--- src/rtl/uart_pkg.sv ---
// Shared UART definitions: line defaults, beep command bytes and the receiver state encoding.
package uart_pkg;

  localparam int CLK_FREQ_DEF = 50_000_000;
  localparam int UART_BPS_DEF = 9600;

  localparam logic [7:0] CMD_ON_BYTE  = 8'h31;
  localparam logic [7:0] CMD_OFF_BYTE = 8'h30;

  typedef enum logic [1:0] {
    IDLE  = 2'd0,
    START = 2'd1,
    DATA  = 2'd2,
    STOP  = 2'd3
  } rx_state_t;

endpackage

--- src/rtl/uart_beep_cmd_rx_if.sv ---
// Serial line in, received byte / strobes / beep level out, plus the receiver state for observation.
interface uart_beep_cmd_rx_if;

  // No handshake: uart_rxd is a free-running line; rx_valid and frame_err are
  // single-cycle strobes with no ready, so consumers must capture on the strobe cycle.
  logic                 uart_rxd;
  logic [7:0]           rx_data;
  logic                 rx_valid;
  logic                 frame_err;
  logic                 beep_flag;
  uart_pkg::rx_state_t  rx_state;

  modport master (
    output uart_rxd,
    input  rx_data, rx_valid, frame_err, beep_flag, rx_state
  );

  modport slave (
    input  uart_rxd,
    output rx_data, rx_valid, frame_err, beep_flag, rx_state
  );

endinterface

--- src/rtl/uart_rx_core.sv ---
// 8N1 UART receiver: input synchroniser, start/data/stop FSM, baud and bit counters, shift register.
module uart_rx_core
  import uart_pkg::*;
#(
    parameter int CLK_FREQ = CLK_FREQ_DEF,
    parameter int UART_BPS = UART_BPS_DEF
) (
    input  logic       sys_clk,
    input  logic       sys_rst_n,
    input  logic       uart_rxd,
    output logic [7:0] rx_data,
    output logic       rx_valid,
    output logic       frame_err,
    output rx_state_t  rx_state
);

    localparam int          BAUD_CNT_MAX = CLK_FREQ / UART_BPS - 1;
    localparam logic [12:0] BAUD_END     = 13'(BAUD_CNT_MAX);
    localparam logic [12:0] BAUD_HALF    = 13'(BAUD_CNT_MAX / 2);

    logic        rxd_s1, rxd_s2, rxd_d;
    logic        start_edge;
    logic [12:0] baud_cnt;
    logic [2:0]  bit_cnt;
    logic [7:0]  shift_reg;
    rx_state_t   state;

    // Preset high so reset release on an idle line never looks like a start edge.
    always_ff @(posedge sys_clk or negedge sys_rst_n) begin
        if (!sys_rst_n) begin
            rxd_s1 <= 1'b1;
            rxd_s2 <= 1'b1;
            rxd_d  <= 1'b1;
        end else begin
            rxd_s1 <= uart_rxd;
            rxd_s2 <= rxd_s1;
            rxd_d  <= rxd_s2;
        end
    end

    assign start_edge = rxd_d & ~rxd_s2;
    assign rx_state   = state;

    always_ff @(posedge sys_clk or negedge sys_rst_n) begin
        if (!sys_rst_n) begin
            state     <= IDLE;
            baud_cnt  <= '0;
            bit_cnt   <= '0;
            shift_reg <= '0;
            rx_data   <= '0;
            rx_valid  <= 1'b0;
            frame_err <= 1'b0;
        end else begin
            rx_valid  <= 1'b0;
            frame_err <= 1'b0;
            case (state)
                IDLE: begin
                    baud_cnt <= '0;
                    bit_cnt  <= '0;
                    if (start_edge) state <= START;
                end
                START: begin
                    if (baud_cnt == BAUD_HALF) begin
                        baud_cnt <= '0;
                        state    <= rxd_s2 ? IDLE : DATA;
                    end else begin
                        baud_cnt <= baud_cnt + 13'd1;
                    end
                end
                DATA: begin
                    if (baud_cnt == BAUD_END) begin
                        baud_cnt  <= '0;
                        shift_reg <= {rxd_s2, shift_reg[7:1]};
                        if (bit_cnt == 3'd7) begin
                            bit_cnt <= '0;
                            state   <= STOP;
                        end else begin
                            bit_cnt <= bit_cnt + 3'd1;
                        end
                    end else begin
                        baud_cnt <= baud_cnt + 13'd1;
                    end
                end
                STOP: begin
                    // Leave mid-stop-bit so a back-to-back start edge is not missed.
                    if (baud_cnt == BAUD_END) begin
                        baud_cnt <= '0;
                        state    <= IDLE;
                        if (rxd_s2) begin
                            rx_data  <= shift_reg;
                            rx_valid <= 1'b1;
                        end else begin
                            frame_err <= 1'b1;
                        end
                    end else begin
                        baud_cnt <= baud_cnt + 13'd1;
                    end
                end
                default: state <= IDLE;
            endcase
        end
    end

endmodule

--- src/rtl/uart_beep_cmd_rx.sv ---
// UART command receiver for the beep stage: received '1'/'0' bytes set/clear a held beep enable.
module uart_beep_cmd_rx
  import uart_pkg::*;
#(
    parameter int         CLK_FREQ = CLK_FREQ_DEF,
    parameter int         UART_BPS = UART_BPS_DEF,
    parameter logic [7:0] CMD_ON   = CMD_ON_BYTE,
    parameter logic [7:0] CMD_OFF  = CMD_OFF_BYTE
) (
    input  logic               sys_clk,
    input  logic               sys_rst_n,
    uart_beep_cmd_rx_if.slave  bus
);

    logic [7:0] rx_data;
    logic       rx_valid;
    logic       frame_err;
    logic       beep_flag;
    rx_state_t  rx_state;

    uart_rx_core #(
        .CLK_FREQ (CLK_FREQ),
        .UART_BPS (UART_BPS)
    ) u_rx_core (
        .sys_clk   (sys_clk),
        .sys_rst_n (sys_rst_n),
        .uart_rxd  (bus.uart_rxd),
        .rx_data   (rx_data),
        .rx_valid  (rx_valid),
        .frame_err (frame_err),
        .rx_state  (rx_state)
    );

    // Only good frames reach the decode; framing errors leave the beep level alone.
    always_ff @(posedge sys_clk or negedge sys_rst_n) begin
        if (!sys_rst_n) begin
            beep_flag <= 1'b0;
        end else if (rx_valid) begin
            if (rx_data == CMD_ON)       beep_flag <= 1'b1;
            else if (rx_data == CMD_OFF) beep_flag <= 1'b0;
        end
    end

    assign bus.rx_data   = rx_data;
    assign bus.rx_valid  = rx_valid;
    assign bus.frame_err = frame_err;
    assign bus.beep_flag = beep_flag;
    assign bus.rx_state  = rx_state;

endmodule

--- src/flat_wrapper.sv ---
// flat-port wrapper written by rule: the top's interface ports become plain ports
module uart_beep_cmd_rx_flat import uart_pkg::*;
#(
    parameter int         CLK_FREQ = CLK_FREQ_DEF,
    parameter int         UART_BPS = UART_BPS_DEF,
    parameter logic [7:0] CMD_ON   = CMD_ON_BYTE,
    parameter logic [7:0] CMD_OFF  = CMD_OFF_BYTE
)
  (sys_clk, sys_rst_n, bus_uart_rxd, bus_rx_data, bus_rx_valid, bus_frame_err, bus_beep_flag, bus_rx_state);
  uart_beep_cmd_rx_if bus_i ();
  input  logic sys_clk;
  input  logic sys_rst_n;
  input wire logic [$bits(bus_i.uart_rxd)-1:0] bus_uart_rxd;
  output wire logic [$bits(bus_i.rx_data)-1:0] bus_rx_data;
  output wire logic [$bits(bus_i.rx_valid)-1:0] bus_rx_valid;
  output wire logic [$bits(bus_i.frame_err)-1:0] bus_frame_err;
  output wire logic [$bits(bus_i.beep_flag)-1:0] bus_beep_flag;
  output wire logic [$bits(bus_i.rx_state)-1:0] bus_rx_state;
  assign bus_i.uart_rxd = bus_uart_rxd;
  assign bus_rx_data = bus_i.rx_data;
  assign bus_rx_valid = bus_i.rx_valid;
  assign bus_frame_err = bus_i.frame_err;
  assign bus_beep_flag = bus_i.beep_flag;
  assign bus_rx_state = bus_i.rx_state;
  uart_beep_cmd_rx #(.CLK_FREQ(CLK_FREQ), .UART_BPS(UART_BPS), .CMD_ON(CMD_ON), .CMD_OFF(CMD_OFF)) u_core (.sys_clk(sys_clk), .sys_rst_n(sys_rst_n), .bus(bus_i));
endmodule
--- config.mk ---
export PLATFORM = asap7
export DESIGN_NAME = uart_beep_cmd_rx_flat
export DESIGN_NICKNAME = d
export VERILOG_FILES = /design/src/rtl/uart_pkg.sv /design/src/rtl/uart_beep_cmd_rx_if.sv /design/src/rtl/uart_rx_core.sv /design/src/rtl/uart_beep_cmd_rx.sv /design/src/flat_wrapper.sv
export SDC_FILE = /design/constraint.sdc
export NUM_CORES = 1
export LEC_CHECK = 0
export ABC_AREA = 1
export BUFFER_PORTS_ARGS = -buffer_cell BUFx2_ASAP7_75t_R
export CAP_MARGIN = 20
export CORE_UTILIZATION = 59
export CORNER = TC
export CTS_CLUSTER_SIZE = 10
export DETAILED_ROUTE_END_ITERATION = 10
export HOLD_SLACK_MARGIN = 15.0
export PLACE_DENSITY = 0.86
export SYNTH_ARGS = -nofsm -noshare
export SYNTH_HDL_FRONTEND = slang
export SYNTH_SLANG_ARGS = --single-unit
--- constraint.sdc ---
# times in ps, capacitances in fF
create_clock -name sys_clk -period 625 [get_ports sys_clk]
set_input_delay 31.25 -clock sys_clk [delete_from_list [all_inputs] [get_ports sys_clk]]
set_output_delay 31.25 -clock sys_clk [all_outputs]
set_load 3 [all_outputs]
--- asap7_excerpts/config.mk ---
# Excerpt of asap7/config.mk
# A value set with ?= is a default, which the design's own settings replace.
export DONT_USE_CELLS          = *x1p*_ASAP7* *xp*_ASAP7*
export DONT_USE_CELLS          += SDF* ICG*
export IO_PLACER_H             ?= M4
export IO_PLACER_V             ?= M5
export PLACE_DENSITY ?= 0.60
export MIN_ROUTING_LAYER       ?= M2
export MIN_CLK_ROUTING_LAYER   ?= M4
export MAX_ROUTING_LAYER       ?= M7
--- asap7_excerpts/tech.lef ---
# Excerpt of asap7/lef/asap7_tech_1x_201209.lef
LAYER M2
  TYPE ROUTING ;
  DIRECTION HORIZONTAL ;
  WIDTH 0.018 ;
  PITCH 0.045 0.036 ;
END M2
LAYER M3
  TYPE ROUTING ;
  DIRECTION VERTICAL ;
  PITCH 0.036 ;
  WIDTH 0.018 ;
END M3
LAYER M4
  TYPE ROUTING ;
  DIRECTION HORIZONTAL ;
  PITCH 0.048 ;
  WIDTH 0.024 ;
END M4
LAYER M5
  TYPE ROUTING ;
  DIRECTION VERTICAL ;
  PITCH 0.048 ;
  WIDTH 0.024 ;
END M5
LAYER M6
  TYPE ROUTING ;
  DIRECTION HORIZONTAL ;
  PITCH 0.064 ;
  WIDTH 0.032 ;
END M6
LAYER M7
  TYPE ROUTING ;
  DIRECTION VERTICAL ;
  PITCH 0.064 ;
  WIDTH 0.032 ;
  TYPE ROUTING ;
  DIRECTION VERTICAL ;
END M7
# Excerpt of asap7/lef/asap7sc7p5t_28_R_1x_220121a.lef
SITE asap7sc7p5t
  CLASS CORE ;
  SIZE 0.054 BY 0.270 ;
END asap7sc7p5t
--- asap7_excerpts/setRC.tcl ---
# Excerpt of asap7/setRC.tcl
# Resistance in kohm and capacitance in fF, per um of wire. Final timing uses extracted values instead.
set_layer_rc -layer M2 -resistance 4.62311E-02 -capacitance 1.84542E-01
set_layer_rc -layer M3 -resistance 3.63251E-02 -capacitance 1.53955E-01
set_layer_rc -layer M4 -resistance 2.03083E-02 -capacitance 1.89434E-01
set_layer_rc -layer M5 -resistance 1.93005E-02 -capacitance 1.71593E-01
set_layer_rc -layer M6 -resistance 1.18619E-02 -capacitance 1.76146E-01
set_layer_rc -layer M7 -resistance 1.25311E-02 -capacitance 1.47030E-01
set_wire_rc -signal -resistance 3.23151E-02 -capacitance 1.73323E-01
set_wire_rc -clock -resistance 5.13971E-02 -capacitance 1.44549E-01
--- asap7_excerpts/cells.lib ---
/* Parts of the Liberty data used for synthesis and timing (excerpt, values as in the source).
   Cells: for some kinds of gate, the type with the most instances after synthesis of run 1. It also
   covers part of the worst setup path after layout of run 1. Delay tables are given for some arcs
   of that path, cut to the rows and columns near its slews and loads. Units and nominal conditions,
   the same in each file, are given once. Everything else is left out. */
/* asap7/lib/NLDM/asap7sc7p5t_INVBUF_RVT_TT_nldm_220122.lib.gz */
library (asap7sc7p5t_INVBUF_RVT_TT_nldm_211120) {
  delay_model : table_lookup;
  capacitive_load_unit (1,ff);
  leakage_power_unit : "1pW";
  time_unit : "1ps";
  voltage_unit : "1V";
  input_threshold_pct_fall : 50;
  input_threshold_pct_rise : 50;
  nom_temperature : 25;
  nom_voltage : 0.7;
  output_threshold_pct_fall : 50;
  output_threshold_pct_rise : 50;
  slew_lower_threshold_pct_fall : 10;
  slew_lower_threshold_pct_rise : 10;
  slew_upper_threshold_pct_fall : 90;
  slew_upper_threshold_pct_rise : 90;
  operating_conditions (PVT_0P7V_25C) {
    process : 1;
    temperature : 25;
    voltage : 0.7;
  }
  lu_table_template (delay_template_7x7_x1) {
    variable_1 : input_net_transition;
    variable_2 : total_output_net_capacitance;
  }
  cell (INVx1_ASAP7_75t_R) {
    area : 0.04374;
    leakage_power () {
      value : 51.1588;
    }
    pin (Y) {
      direction : output;
      function : "!A";
    }
    pin (A) {
      direction : input;
      capacitance : 0.619928;
      rise_capacitance : 0.619928;
      fall_capacitance : 0.619647;
    }
  }
  cell (INVx2_ASAP7_75t_R) {
    area : 0.05832;
    pin (Y) {
      direction : output;
      function : "!A";
      timing () {
        related_pin : "A";
        timing_sense : negative_unate;
        timing_type : combinational;
        cell_fall (delay_template_7x7_x1) {
          index_1 ("20, 40, 80");
          index_2 ("2.88, 5.76");
          values ( \
            "12.9774, 18.1067", \
            "17.2747, 24.2315", \
            "22.9061, 32.6405" \
          );
        }
      }
    }
    pin (A) {
      direction : input;
      capacitance : 1.19281;
      rise_capacitance : 1.19281;
      fall_capacitance : 1.19161;
    }
  }
}
/* asap7/lib/NLDM/asap7sc7p5t_OA_RVT_TT_nldm_211120.lib.gz */
library (asap7sc7p5t_OA_RVT_TT_nldm_211120) {
  lu_table_template (delay_template_7x7_x1) {
    variable_1 : input_net_transition;
    variable_2 : total_output_net_capacitance;
  }
  cell (OA21x2_ASAP7_75t_R) {
    area : 0.10206;
    pin (Y) {
      direction : output;
      function : "(A1 * B) + (A2 * B)";
      timing () {
        related_pin : "A2";
        timing_sense : positive_unate;
        timing_type : combinational;
        cell_rise (delay_template_7x7_x1) {
          index_1 ("80, 160, 320");
          index_2 ("1.44, 2.88, 5.76");
          values ( \
            "37.5219, 41.3087, 47.7612", \
            "46.9983, 50.9958, 57.5729", \
            "59.203, 63.6629, 70.8794" \
          );
        }
      }
    }
    pin (A1) {
      direction : input;
      capacitance : 0.554684;
      rise_capacitance : 0.547145;
      fall_capacitance : 0.554684;
    }
    pin (A2) {
      direction : input;
      capacitance : 0.584891;
      rise_capacitance : 0.583924;
      fall_capacitance : 0.584891;
    }
    pin (B) {
      direction : input;
      capacitance : 0.572654;
      rise_capacitance : 0.572654;
      fall_capacitance : 0.565111;
    }
  }
}
/* asap7/lib/NLDM/asap7sc7p5t_SEQ_RVT_TT_nldm_220123.lib */
library (asap7sc7p5t_SEQ_RVT_TT_nldm_220123) {
  lu_table_template (delay_template_7x7) {
    variable_1 : input_net_transition;
    variable_2 : total_output_net_capacitance;
  }
  cell (DFFASRHQNx1_ASAP7_75t_R) {
    area : 0.37908;
    leakage_power () {
      value : 288.555;
    }
    pin (QN) {
      direction : output;
      function : "IQN";
      timing () {
        related_pin : "CLK";
        timing_sense : non_unate;
        timing_type : rising_edge;
        cell_rise (delay_template_7x7) {
          index_1 ("20, 40, 80");
          index_2 ("5.76, 11.52, 23.04");
          values ( \
            "84.197, 108.496, 154.343", \
            "89.7751, 114.05, 160.054", \
            "97.6775, 121.97, 167.944" \
          );
        }
      }
    }
    pin (CLK) {
      direction : input;
      capacitance : 0.462899;
      rise_capacitance : 0.462899;
      fall_capacitance : 0.461096;
    }
    pin (D) {
      direction : input;
      capacitance : 0.561679;
      rise_capacitance : 0.561679;
      fall_capacitance : 0.558755;
    }
    pin (RESETN) {
      direction : input;
      capacitance : 0.73979;
      rise_capacitance : 0.73979;
      fall_capacitance : 0.737324;
    }
    pin (SETN) {
      direction : input;
      capacitance : 1.07945;
      rise_capacitance : 1.07724;
      fall_capacitance : 1.07945;
    }
    ff (IQN,IQNN) {
      clear : "!SETN";
      clocked_on : "CLK";
      next_state : "!D";
      preset : "!RESETN";
    }
  }
}
/* asap7/lib/NLDM/asap7sc7p5t_SIMPLE_RVT_TT_nldm_211120.lib.gz */
library (asap7sc7p5t_SIMPLE_RVT_TT_nldm_211120) {
  lu_table_template (delay_template_7x7_x1) {
    variable_1 : input_net_transition;
    variable_2 : total_output_net_capacitance;
  }
  cell (AND3x1_ASAP7_75t_R) {
    area : 0.08748;
    pin (Y) {
      direction : output;
      function : "(A * B * C)";
      timing () {
        related_pin : "C";
        timing_sense : positive_unate;
        timing_type : combinational;
        cell_rise (delay_template_7x7_x1) {
          index_1 ("20, 40");
          index_2 ("11.52, 23.04, 46.08");
          values ( \
            "70.8849, 116.319, 207.043", \
            "74.0579, 119.489, 210.214" \
          );
        }
      }
    }
    pin (A) {
      direction : input;
      capacitance : 0.589755;
      rise_capacitance : 0.589102;
      fall_capacitance : 0.589755;
    }
    pin (B) {
      direction : input;
      capacitance : 0.553015;
      rise_capacitance : 0.553015;
      fall_capacitance : 0.541101;
    }
    pin (C) {
      direction : input;
      capacitance : 0.55229;
      rise_capacitance : 0.55229;
      fall_capacitance : 0.539277;
    }
  }
  cell (NAND2x1_ASAP7_75t_R) {
    area : 0.08748;
    leakage_power () {
      value : 91.2355;
    }
    pin (Y) {
      direction : output;
      function : "(!A) + (!B)";
    }
    pin (A) {
      direction : input;
      capacitance : 0.990183;
      rise_capacitance : 0.990183;
      fall_capacitance : 0.953971;
    }
    pin (B) {
      direction : input;
      capacitance : 0.990331;
      rise_capacitance : 0.988843;
      fall_capacitance : 0.990331;
    }
  }
  cell (NOR2x1_ASAP7_75t_R) {
    area : 0.08748;
    leakage_power () {
      value : 82.0628;
    }
    pin (Y) {
      direction : output;
      function : "(!A * !B)";
      timing () {
        related_pin : "B";
        timing_sense : negative_unate;
        timing_type : combinational;
        cell_rise (delay_template_7x7_x1) {
          index_1 ("20, 40");
          index_2 ("0.72, 1.44, 2.88");
          values ( \
            "12.2779, 15.8252, 21.623", \
            "15.6756, 20.4139, 27.8606" \
          );
        }
      }
    }
    pin (A) {
      direction : input;
      capacitance : 1.00136;
      rise_capacitance : 0.963743;
      fall_capacitance : 1.00136;
    }
    pin (B) {
      direction : input;
      capacitance : 1.01718;
      rise_capacitance : 1.01718;
      fall_capacitance : 1.01471;
    }
  }
}
# After elaboration in Yosys (flattened, before gate mapping)
# Cells that the tools add are included.
# totals
in_bits,3
word_cells,58
reg_bits,40
# classes
bitwise_logic,2
n_addsub,2
n_reduce_logical,9
n_mux,21
eq_ne,13
# ops
operator,n
13-bit one-hot mux with 3 select lines,1
13-bit 2-to-1 mux,2
8-bit by 6-bit == test with 1-bit output (second input constant),2
13-bit by 1-bit adder with 13-bit output (second input constant),1
13-bit by 12-bit == test with 1-bit output (second input constant),1
13-bit == test (second input constant),1
2-bit 2-to-1 mux,6
2-bit inequality test (second input constant),5
1-bit 2-to-1 mux,8
2-bit one-hot mux with 4 select lines,1
3-bit 2-to-1 mux,2
3-bit one-hot mux with 2 select lines,1
2-bit AND reduction,3
5-bit AND reduction,1
2-bit == test (second input constant),2
2-bit nonzero test,2
3-bit by 1-bit adder with 3-bit output (second input constant),1
3-bit == test (second input constant),1
3-bit AND reduction,1
2-bit by 1-bit == test with 1-bit output (second input constant),1
2-bit logical NOT,1
2-bit OR reduction,1
1-bit AND,1
1-bit inverter,1

# Longest topological paths before layout
# Gate-level depths: netlist of run 1.
# depth
ltp_word,4
mapped_depth,9
ltp_nobuf,8

# Cells and area by module
# A second synthesis of run 1 with hierarchy kept.
# hier_totals
hier_cells,240
hier_area_um2,34.773
# modules_own_cells
mod,cells_per_inst,seq_area_each_um2,area_per_inst_um2,n_inst
uart_rx_core,221,14.784,32.499,1
uart_beep_cmd_rx,19,0.379,2.274,1

# Worst setup path after synthesis of run 1
# No wires, ideal clock.
# synth_path
path_kind,reg2reg
start,register u_core.u_rx_core.baud_cnt[0]
end,register u_core.u_rx_core.baud_cnt[8]
path_slack_ps,359.5
n_path_buf,1
t_required_ps,605.3
path_stages_with_launch,9
setup_ps,19.7
t_arrival_ps,245.8
path_cell_list,DFFASRHQNx1 NOR2x2 NAND2x2 INVx3 NAND2x2 OAI21x1 NAND2x2 BUFx12f AND3x2
# synth_between
elab_chain_len,3
word_cells_on_any_way,6
classes_between,1 x add/sub; 2 x eq/ne; 3 x mux
# synth_rtl
item,line_no,source
"start, declared",uart_rx_core.sv:23,logic [12:0] baud_cnt;
"start signal, assigned",uart_rx_core.sv:67,baud_cnt <= baud_cnt + 13'd1;
"start signal, assigned",uart_rx_core.sv:81,baud_cnt <= baud_cnt + 13'd1;
"start signal, assigned",uart_rx_core.sv:96,baud_cnt <= baud_cnt + 13'd1;
"13-bit by 1-bit adder with 13-bit output, or another cell as far along","uart_rx_core.sv:67, uart_rx_core.sv:81, uart_rx_core.sv:96",
13-bit 2-to-1 mux (on tied branches),"uart_rx_core.sv:63, uart_rx_core.sv:71, uart_rx_core.sv:86",
13-bit one-hot mux with 3 select lines *,uart_rx_core.sv:56,case (state)
# Mark *: on every way between the ends. The rest lies on a longest branch, timed or not.
# A chain may end at the register's enable or synchronous reset.

# Final worst setup path of run 1
# layout_path
start,"register u_core.u_rx_core.state[0], in the netlist u_core.u_rx_core.rx_state[0]"
end,register u_core.u_rx_core.shift_reg[2]
# layout_between
elab_chain_len,2
# layout_rtl
item,line_no,source
"start, declared",uart_rx_core.sv:26,rx_state_t state;
"start signal, assigned",uart_rx_core.sv:65,state <= rxd_s2 ? IDLE : DATA;
2-bit == test,uart_rx_core.sv:56,
2-bit AND reduction (no line),n/a,
"end signal, assigned",uart_rx_core.sv:73,"shift_reg <= {rxd_s2, shift_reg[7:1]};"
"end, declared",uart_rx_core.sv:25,logic [7:0] shift_reg;
# No other way between the ends.

# The excerpt's cells in the synthesized netlist of run 1
# synth_cell_usage
lib_cell,n,total_area_um2
DFFASRHQNx1,40,15.163
INVx1,37,1.618
NOR2x1,31,2.712
NAND2x1,30,2.624
OA21x2,6,0.612
AND3x1,5,0.437
INVx2,4,0.233
types not in the excerpt (22),78,9.477
all cells,231,32.878

# Worst setup path after layout of run 1, arc by arc
# With extracted wires. A load is pins plus wire; the timer also models wire resistance, so a delay can differ from the table's value at that load.
# layout_launch
path_kind,reg2reg
launch_clock_arrival_ps,54.8
# layout_path_arcs
lib_cell,arc,edges,input_wire_delay_ps,in_slew_ps,load_cap_fF,arc_delay_ps,t_out_ps
DFFASRHQNx1,CLK to QN,rise to rise,0.0,40.8,7.25,95.8,150.6
INVx2,A to Y,rise to fall,0.8,78.2,4.87,29.0,180.4
NOR2x1,B to Y,fall to rise,0.5,36.2,2.88,26.5,207.4
AND3x1,C to Y,rise to rise,0.4,34.9,14.94,85.0,292.8
OA21x2,A2 to Y,rise to rise,3.7,142.9,0.64,42.8,339.2
# layout_capture
t_arrival_ps,339.3
t_required_ps,662.4
path_slack_ps,323.1

==> results of run 1 <==
==> cell type report <==
type / instances / area, um^2
Multi-Input combinational cell: 141 / 14.8
Clock buffer: 5 / 0.365
Tap cell: 54 / 1.57
Timing Repair Buffer: 19 / 1.39
Sequential cell: 40 / 15.2
Clock inverter: 3 / 0.277
Inverter: 43 / 2.03
Tie cell: 40 / 1.75
Fill cell: 268 / 16.6
==> where the power goes <==
group	leakage, nW	switching [W]	internal [W]
clock	0.674	0.0000275	0.0000108
sequential	5.82	0.00000751	0.0000508
combinational	19.4	0.0000383	0.0000186
==> per-stage QoR <==
stage	hold slack [ps]	instances	setup WS, ps	util	cell area [um^2]
floorplan	4.58	270	360	-	34.6
global placement	36.7	333	336	0.675	36.4
detailed placement	36.7	333	334	0.675	36.4
CTS	18.7	345	325	0.692	37.3
global route	17.6	345	311	0.692	37.3
finish	19.5	345	323	0.692	37.3
==> metal layers <==
metal | vias to the layer above | part of all wire
M7 | - | 0
M3 | 93 | 0.51
M6 | 0 | 0
M1 | 783 | -
M4 | 15 | 0.075
M2 | 1102 | 0.39
M5 | 0 | 0.021
==> logic make-up after synthesis <==
family	after synthesis	synth area share
other cells	1	0.00133
compound gates	38	0.116
buf+inv	49	0.0874
simple gates	101	0.325
flops	40	0.461
xor+xnor	2	0.00976
==> placed cells by master, fill, tap and decap left out, types with 5 or more instances in the layout <==
cell / instances
BUFx2: 24
INVx1: 37
NAND2x2: 7
DFFASRHQNx1: 40
OA21x2: 6
AO21x1: 18
TIEHIx1: 40
AND3x4: 6
OAI21x1: 8
AND2x2: 7
NAND2x1: 30
AND3x1: 5
NOR2x1: 31
==> path summary, 6_finish.rpt <==
path	depth (start not counted)	slack, ps	end
setup / recovery	4	323	u_core.u_rx_core.shift_reg[2]$_DFFE_PN0P_
hold / removal	2	19	u_core.u_rx_core.baud_cnt[12]$_DFF_PN0_
setup reg to reg	4	323	u_core.u_rx_core.shift_reg[2]$_DFFE_PN0P_
hold reg to reg	1	42	u_core.u_rx_core.rxd_s2$_DFF_PN1_
max in group asynchronous	2	527	u_core.u_rx_core.rxd_s2$_DFF_PN1_
min in group sys_clk	4	20	u_core.u_rx_core.rxd_s1$_DFF_PN1_
==> flow_metrics.env, run 1 <==
export IMPL_status="completed"
export IMPL_cpMaxStageDelayCell="DFFASRHQNx1"
export IMPL_synth_area_um2=32.9
export IMPL_ant_nets=0
export IMPL_largest_reg_flops=13
export IMPL_place_gp_congestion=0.522
export IMPL_wl_m3_um=239
export IMPL_wl_m4_um=35
export IMPL_yosysTopAreaCellShare=0.461
export IMPL_ys_flop_type="DFFASRHQNx1"
export IMPL_clk_latency_ps=55
export IMPL_grt_pass1_vias=1936
export IMPL_drv_slew=0
export IMPL_die_width_um=9.46
export IMPL_start_util=0.610
export IMPL_critical_path_top_delay_family="simple AND/OR/NAND/NOR gates"
export IMPL_ios=16
export IMPL_hold_violations=0
export IMPL_synth_seq_cells=40
export IMPL_n_antenna_cell=0
export IMPL_fmax_ghz=3.31
export IMPL_cts_buffers=5
export IMPL_cts_setup_buffers=0
export IMPL_syn2layout_area_growth_pct=13.6
export IMPL_wl_m2_um=183
export IMPL_clockBufferDepth=2
export IMPL_cap_violations=0
export IMPL_clkTransAtPathRegs_ps=41
export IMPL_grt_ovfl_total=0
export IMPL_drive_above_1_share=0.237
export IMPL_grtUsagem2=0.161
export IMPL_cts_root_buf="BUFx2"
export IMPL_crit_start="u_core.u_rx_core.rx_state[0]$_DFFE_PN0P_"
export IMPL_yosysTopAreaCell="DFFASRHQNx1"
export IMPL_grt_busiest_layer="M2"
export IMPL_die_area_um2=89.6
export IMPL_hold_class="input pin to async pin"
export IMPL_clock_sinks=40
export IMPL_r2r_start="u_core.u_rx_core.rx_state[0]$_DFFE_PN0P_"
export IMPL_cts_tree="built"
export IMPL_fp_dieH_um=9.46
export IMPL_via_count=1993
export IMPL_slowest_delay_ps=96
export IMPL_tightestPinTransition_ps=178
export IMPL_drc=0
export IMPL_power_total_w=0.000154
export IMPL_crit_fanout=17
export IMPL_grt_total_usage=0.0728
export IMPL_startpoint_type="flip-flop"
export IMPL_nets=293
export IMPL_rsz0062_at_grt="no"
export IMPL_skew_ps=6.09
export IMPL_portBuffers=15
export IMPL_p_per_area_nw_per_um2=4110
export IMPL_cp_arrival_ps=339
export IMPL_ctsHtreeMaxLevel=2
export IMPL_core_area_um2=53.9
export IMPL_end_kind="flip-flop"
export IMPL_dr_pass1_iters=2
export IMPL_grtUsagem4=0.0199
export IMPL_cts_resized=0
export IMPL_setup_violations_final=0
export IMPL_ys_types=29
export IMPL_ir_drop_mv=1.39
export IMPL_grt_pass1_wl_um=844
export IMPL_p_leak_nw=25.9
export IMPL_crit_buf_inv=1
export IMPL_viasPerCell=5.78
export IMPL_drt_wl_total_um=468
export IMPL_crit_type="flip-flop to flip-flop"
export IMPL_synthTopCellsByArea="DFFASRHQNx1 46%, NOR2x1 8.2%, NAND2x1 8.0%, INVx1 4.9%, AO21x1 4.8%"
export IMPL_grt_max_degree=41
export IMPL_dpl_hpwl_um=357
export IMPL_fin_crit_ps=302
export IMPL_max_slew_margin=0.443
export IMPL_grt_util_m3=0.155
export IMPL_finalSetupTns_ps=0
export IMPL_synth_warnings=1
export IMPL_crit_chain="INVx2 -> NOR2x1 -> AND3x1 -> OA21x2"
export IMPL_async_flop_share=1.00
export IMPL_synth_common_cells="40 x DFFASRHQNx1, 37 x INVx1, 31 x NOR2x1"
export IMPL_cts_hold_buf=4
export IMPL_period_share=0.483
export IMPL_rows=27
export IMPL_synth_cells=231
export IMPL_drt_initial_drc_count=18
export IMPL_syn_area_per_cell_um2=0.142
export IMPL_yosysMostFrequentCell="DFFASRHQNx1"
export IMPL_wl_per_cell_um=1.36
export IMPL_crit_required_ps=662
export IMPL_yosysSeqAreaShare=0.461
No activity file was read; power rests on OpenSTA's default activity.
==> run 2: changes to the inputs <==
ABC_AREA = 0   (was 1)
CORE_UTILIZATION = 54   (was 59)
PLACE_DENSITY = 0.83   (was 0.86)
clock period = 250 ps   (was 625 ps; I/O delays follow)
==> run 2 against run 1 <==
Effect of this change:
- the flow now finishes with violations (setup timing)
- synthesized cell count shrank 22%
- utilization increased by 5.6 points
- register-to-register slack worse by 370 ps
- via count is 3.6% higher
- worst setup slack lost 370 ps
- first-iteration DRC count fell by 17%
- critical endpoint is now u_core.u_rx_core.rx_data[5]$_DFFE_PN0P_
- largest cell class unchanged
- largest power group is now combinational logic
- highest routed layer unchanged
==> flow_metrics.env, run 2 <==
export IMPL_clkTransAtPathRegs_ps=35
export IMPL_core_area_um2=50.0
export IMPL_timing_critical_path_to="u_core.u_rx_core.rx_data[5]$_DFFE_PN0P_"
export IMPL_power_total_w=0.000422
export IMPL_hold_class="input pin to flip-flop"
export IMPL_crit_fanout=8
export IMPL_r2r_end="u_core.u_rx_core.rx_data[5]$_DFFE_PN0P_"
export IMPL_p_per_area_nw_per_um2=11300
export IMPL_drive_above_1_share=0.375
export IMPL_r2r_slack_ps=-48
export IMPL_tightestPinTransition_ps=123
export IMPL_yosysTopAreaCellShare=0.545
export IMPL_nets=287
export IMPL_synthTopCellsByArea="DFFASRHQNx1 55%, AOI21x1 6.7%, AND2x2 6.6%, NAND2x1 4.1%, INVx1 3.8%"
export IMPL_ant_nets=0
export IMPL_grt_max_degree=29
export IMPL_fp_dieH_um=9.18
export IMPL_cts_buffers=5
export IMPL_p_leak_nw=31.9
export IMPL_n_antenna_cell=0
export IMPL_crit_type="flip-flop to flip-flop"
export IMPL_dr_pass1_iters=3
export IMPL_grt_ovfl_total=0
export IMPL_synth_seq_cells=40
export IMPL_fmax_ghz=3.36
export IMPL_yosysMostFrequentCell="DFFASRHQNx1"
export IMPL_wl_m2_um=174
export IMPL_syn2layout_area_growth_pct=34.5
export IMPL_drt_initial_drc_count=15
export IMPL_setup_violations_final=36
export IMPL_fin_crit_ps=298
export IMPL_largest_reg_flops=13
export IMPL_grt_pass1_wl_um=855
export IMPL_synth_cells=180
export IMPL_ir_drop_mv=3.38
export IMPL_via_count=2064
export IMPL_grt_total_usage=0.0787
export IMPL_skew_ps=6.03
export IMPL_portBuffers=15
export IMPL_timing_final_ws_setup_ps=-48.0
export IMPL_period_share=1.19
export IMPL_max_slew_margin=0.616
export IMPL_grt_pass1_vias=1837
export IMPL_r2r_start="u_core.u_rx_core.baud_cnt[0]$_DFF_PN0_"
export IMPL_final_cell_mix="40 x DFFASRHQNx1, 40 x TIEHIx1, 35 x BUFx3, 30 x BUFx2, 24 x INVx1"
export IMPL_cts_root_buf="BUFx2"
export IMPL_crit_required_ps=285
export IMPL_synth_warnings=1
export IMPL_synth_common_cells="40 x DFFASRHQNx1, 24 x INVx1, 21 x AND2x2"
export IMPL_rsz0062_at_grt="yes"
export IMPL_cp_arrival_ps=333
export IMPL_crit_start="u_core.u_rx_core.baud_cnt[0]$_DFF_PN0_"
export IMPL_cap_violations=0
export IMPL_die_area_um2=84.2
export IMPL_status="complete, but fails checks"
export IMPL_syn_area_per_cell_um2=0.155
export IMPL_clockBufferDepth=2
export IMPL_async_flop_share=1.00
export IMPL_dpl_hpwl_um=349
export IMPL_drv_slew=0
export IMPL_ys_types=25
export IMPL_cts_tree="built"
export IMPL_hold_violations=0
export IMPL_rows=26
export IMPL_pre_cts_ws_ps=-50.2
export IMPL_startpoint_type="flip-flop"
export IMPL_clock_sinks=40
export IMPL_wl_m3_um=278
export IMPL_synth_area_um2=27.8
export IMPL_reg2regPathDepth=6
export IMPL_clk_latency_ps=54
export IMPL_end_kind="flip-flop"
export IMPL_die_width_um=9.18
export IMPL_yosysTopAreaCell="DFFASRHQNx1"
export IMPL_place_gp_congestion=0.549
export IMPL_ys_flop_type="DFFASRHQNx1"
export IMPL_wl_m4_um=47
export IMPL_drt_wl_total_um=512
export IMPL_failed_checks="setup timing"
export IMPL_start_util=0.556
export IMPL_ctsHtreeMaxLevel=2
export IMPL_wl_per_cell_um=1.52
export IMPL_viasPerCell=6.12
export IMPL_drc=0
export IMPL_ios=16
export IMPL_yosysSeqAreaShare=0.545
run 2: cell type report:
type | instances | area [um^2]
clock buffer | 7 | 0.642
clock inverter | 1 | 0.0729
fill | 240 | 12.6
inverter | 24 | 1.05
multi-input combinational | 110 | 11.8
sequential | 40 | 15.2
tap | 52 | 1.52
tie | 40 | 1.75
timing repair buffer | 63 | 5.39
run 2: worst max-delay path: stages, from the launching register on:
cell,delay (ps)
DFFASRHQNx1,72
BUFx3,27
OR3x1,34
OR4x1,37
OR5x2,69
AND2x2,30
AOI21x1,12
run 2: timing repair:
item                                    in CTS  in global routing
endpoints found under the setup margin      35                 36
hold buffers                                 9                  0
gates resized for setup                     11                  4
setup buffers                                8                  1
cloned                                       1                  0
endpoints found under the hold margin       29                  0
pin swaps                                   19                  1
run 2: layer usage:
metal	up-vias	part of all wire	GRT usage
M1	773	-	-
M2	1140	0.34	0.168
M3	136	0.54	0.169
M4	15	0.092	0.0206
M5	0	0.020	0.0230
M6	0	0	0
M7	-	0	0
run 2: how the worst min path moves through the flow:
stage	end	from	slack, ps	cells after the start
6_report	u_core.u_rx_core.rxd_s1$_DFF_PN1_	bus_uart_rxd	21	5
5_1_grt	u_core.u_rx_core.rxd_s1$_DFF_PN1_	bus_uart_rxd	19	5
4_1_cts	u_core.u_rx_core.rxd_s1$_DFF_PN1_	bus_uart_rxd	20	5
3_5_place_dp	u_core.u_rx_core.rxd_s1$_DFF_PN1_	bus_uart_rxd	18	1
3_3_place_gp	u_core.u_rx_core.rxd_s1$_DFF_PN1_	bus_uart_rxd	18	1
2_1_floorplan	u_core.u_rx_core.rxd_d$_DFF_PN1_	sys_rst_n	-14	0
run 2: power breakdown:
| part | total [W] | switching (W) | internal, W |
|---|---|---|---|
| Sequential | 0.000154 | 0.0000154 | 0.000139 |
| Clock | 0.000103 | 0.0000607 | 0.0000426 |
| Combinational | 0.000165 | 0.0000769 | 0.0000879 |
| Total | 0.000422 | 0.000153 | 0.000269 |
run 2: logic make-up (layout without fill, tap and decap cells):
family / after synthesis / after routing / synth area share
flip-flops: 40 / 40 / 0.545
AO/OA/AOI/OAI: 30 / 31 / 0.121
buffers and inverters: 30 / 95 / 0.0561
AND/OR/NAND/NOR: 76 / 76 / 0.259
other: 1 / 40 / 0.00157
XOR/XNOR: 3 / 3 / 0.0173
run 2: metrics by stage:
stage	utilization	hold slack (ps)	instances	instance area [um^2]	TNS, ps
detailed placement	0.687	18.1	310	34.4	-1028
global route	0.748	19.4	337	37.4	-1450
CTS	0.742	20.3	336	37.1	-1030
finish	0.748	21.4	337	37.4	-1261
global placement	0.687	18.0	310	34.4	-892
floorplan	-	-14.2	219	29.6	-787
==> run 3: changes to the inputs <==
CORE_UTILIZATION = 59   (was 54)
PLACE_DENSITY = 0.86   (was 0.83)
clock period = 330 ps   (was 250 ps; I/O delays follow)
==> run 3 against run 2 <==
Effect of this change:
- the run now ends clean
- cell area shrank 10%
- die area down 6.7%
- global-route usage fell by 0.53 points
- largest cell class unchanged
- critical path depth fell by 1
- sequential power is 25% lower
- wire length fell by 14%
- worst setup slack improved by 64 ps
- count of clock-buffer cells in the layout stayed put
- clock power fell by 20%
==> flow_metrics.env, run 3 (synthesis results as in run 2) <==
export IMPL_ir_drop_mv=2.38
export IMPL_core_area_um2=45.9
export IMPL_numPlacedInstances=285
export IMPL_wl_per_cell_um=1.47
export IMPL_num_fill_cells=234
export IMPL_crit_fanout=5
export IMPL_fp_dieH_um=8.87
export IMPL_portBuffers=15
export IMPL_drt_wl_total_um=442
export IMPL_nets=253
export IMPL_hold_violations=0
export IMPL_reg2regPathDepth=5
export IMPL_period_share=0.951
export IMPL_p_leak_nw=24.1
export IMPL_start_util=0.606
export IMPL_finalNonFillerCells=301
export IMPL_fin_crit_ps=314
export IMPL_place_gp_congestion=0.509
export IMPL_r2r_start="u_core.u_rx_core.baud_cnt[3]$_DFF_PN0_"
export IMPL_via_count=1803
export IMPL_hold_class="input pin to async pin"
export IMPL_clkTransAtPathRegs_ps=36
export IMPL_viasPerCell=5.99
export IMPL_crit_buf_inv=0
export IMPL_ctsHtreeMaxLevel=2
export IMPL_max_slew_margin=0.680
export IMPL_grt_max_degree=21
export IMPL_multi_input_comb_area_um2=11.1
export IMPL_timing_critical_path_to="u_core.u_rx_core.baud_cnt[12]$_DFF_PN0_"
export IMPL_crit_path_frequent_cell="OR5x1"
export IMPL_skew_ps=4.80
export IMPL_cts_root_buf="BUFx2"
export IMPL_power_total_w=0.000281
export IMPL_drive_above_1_share=0.275
export IMPL_crit_chain="OR5x1 -> OR5x1 -> OR4x1 -> XOR2x2 -> AND2x4"
export IMPL_syn2layout_area_growth_pct=20.6
export IMPL_design_area_um2=33.5
export IMPL_drc=0
export IMPL_crit_start="u_core.u_rx_core.baud_cnt[3]$_DFF_PN0_"
export IMPL_cts_tree="built"
export IMPL_pre_cts_ws_ps=25.3
export IMPL_cts_buffers=5
export IMPL_cap_violations=0
export IMPL_fmax_ghz=3.19
export IMPL_clk_latency_ps=53
export IMPL_p_per_area_nw_per_um2=8370
export IMPL_slowest_delay_ps=80
export IMPL_dr_pass1_iters=3
export IMPL_die_width_um=8.87
export IMPL_ios=16
export IMPL_clockBufferDepth=2
export IMPL_crit_required_ps=367
export IMPL_grt_ovfl_total=0
export IMPL_final_cell_mix="40 x DFFASRHQNx1, 40 x TIEHIx1, 28 x BUFx2, 24 x INVx1, 21 x AND2x2"
export IMPL_ant_nets=0
export IMPL_crit_type="flip-flop to flip-flop"
export IMPL_rsz0062_at_grt="no"
export IMPL_drt_initial_drc_count=57
export IMPL_setup_violations_final=0
export IMPL_die_area_um2=78.6
export IMPL_clock_sinks=40
export IMPL_finalSetupTns_ps=0
export IMPL_grt_pass1_wl_um=729
export IMPL_dpl_hpwl_um=325
export IMPL_startpoint_type="flip-flop"
export IMPL_tightestPinTransition_ps=102
export IMPL_r2r_end="u_core.u_rx_core.baud_cnt[12]$_DFF_PN0_"
export IMPL_r2r_slack_ps=16
export IMPL_largest_reg_flops=13
export IMPL_crit_cells=5
export IMPL_cp_arrival_ps=351
export IMPL_drv_slew=0
export IMPL_status="completed"
export IMPL_rows=25
export IMPL_cpMaxStageDelayCell="DFFASRHQNx1"
export IMPL_timing_final_ws_setup_ps=16.2
export IMPL_critical_path_top_delay_family="simple AND/OR/NAND/NOR gates"
export IMPL_end_kind="flip-flop"
export IMPL_grt_total_usage=0.0734
export IMPL_grt_pass1_vias=1677
export IMPL_seq_area_um2=15.2
export IMPL_n_antenna_cell=0
export IMPL_placed_area_um2=32.2
export IMPL_cts_resized=0
run 3: cell types whose count changed in the layout (fill, tap and decap cells not counted), moves of 2 or more:
cell / before / now
BUFx2: 30 / 28
BUFx8: 0 / 2
AND2x4: 9 / 1
AO21x2: 2 / 0
BUFx6f: 4 / 0
AND2x2: 13 / 21
BUFx3: 35 / 7
run 3: timing repair:
action                                 4_1_cts  5_1_grt
setup buffers                                0        0
setup endpoints to repair                    0        0
hold buffers                                 8        0
endpoints found under the hold margin       21        0
run 3: layout make-up:
cell class	instances	share of cell area
well taps	50	0.0435
flip-flops and latches	40	0.452
repair buffers	30	0.0682
multi-input cells	109	0.329
clock buffers	7	0.0213
clock inverters	1	0.00217
tie cells	40	0.0522
inverters	24	0.0313
run 3: worst register-to-register path, delay by kind of cell, from the launching register on:
kind | cells | stage delay, ps
xor gates and xnor gates | 1 | 38
DFF | 1 | 80
and+or+nand+nor | 4 | 182
run 3: metal layers:
layer  wire length, um  track usage
M2                 162        0.157
M4                  37       0.0206
M3                 228        0.153
M5                  13       0.0271
M6                   0            0
M7                   0            0
run 3: where the power goes:
group | leakage, nW | internal [W] | total (W) | switching [W]
Clock | 0.895 | 0.0000369 | 0.0000825 | 0.0000456
Combinational | 17.3 | 0.0000358 | 0.0000817 | 0.0000459
Sequential | 5.90 | 0.000104 | 0.000116 | 0.0000125
Total | 24.1 | 0.000177 | 0.000281 | 0.000104
run 3: worst min path at each step:
stage                                                        end  slack [ps]  cells after the start
after floorplan                 u_core.u_rx_core.rxd_d$_DFF_PN1_         -10                      0
after global placement         u_core.u_rx_core.rxd_s1$_DFF_PN1_          22                      1
after detailed placement       u_core.u_rx_core.rxd_s1$_DFF_PN1_          22                      1
after CTS                      u_core.u_rx_core.rxd_s1$_DFF_PN1_          23                      5
after global routing           u_core.u_rx_core.rxd_s1$_DFF_PN1_          22                      5
final                     u_core.u_rx_core.baud_cnt[2]$_DFF_PN0_          26                      5
run 3: stage by stage:
step	hold slack [ps]	util
floorplan	-10.2	-
global placement	21.9	0.701
detailed placement	22.1	0.701
CTS	22.8	0.730
global route	22.4	0.730
finish	25.8	0.730
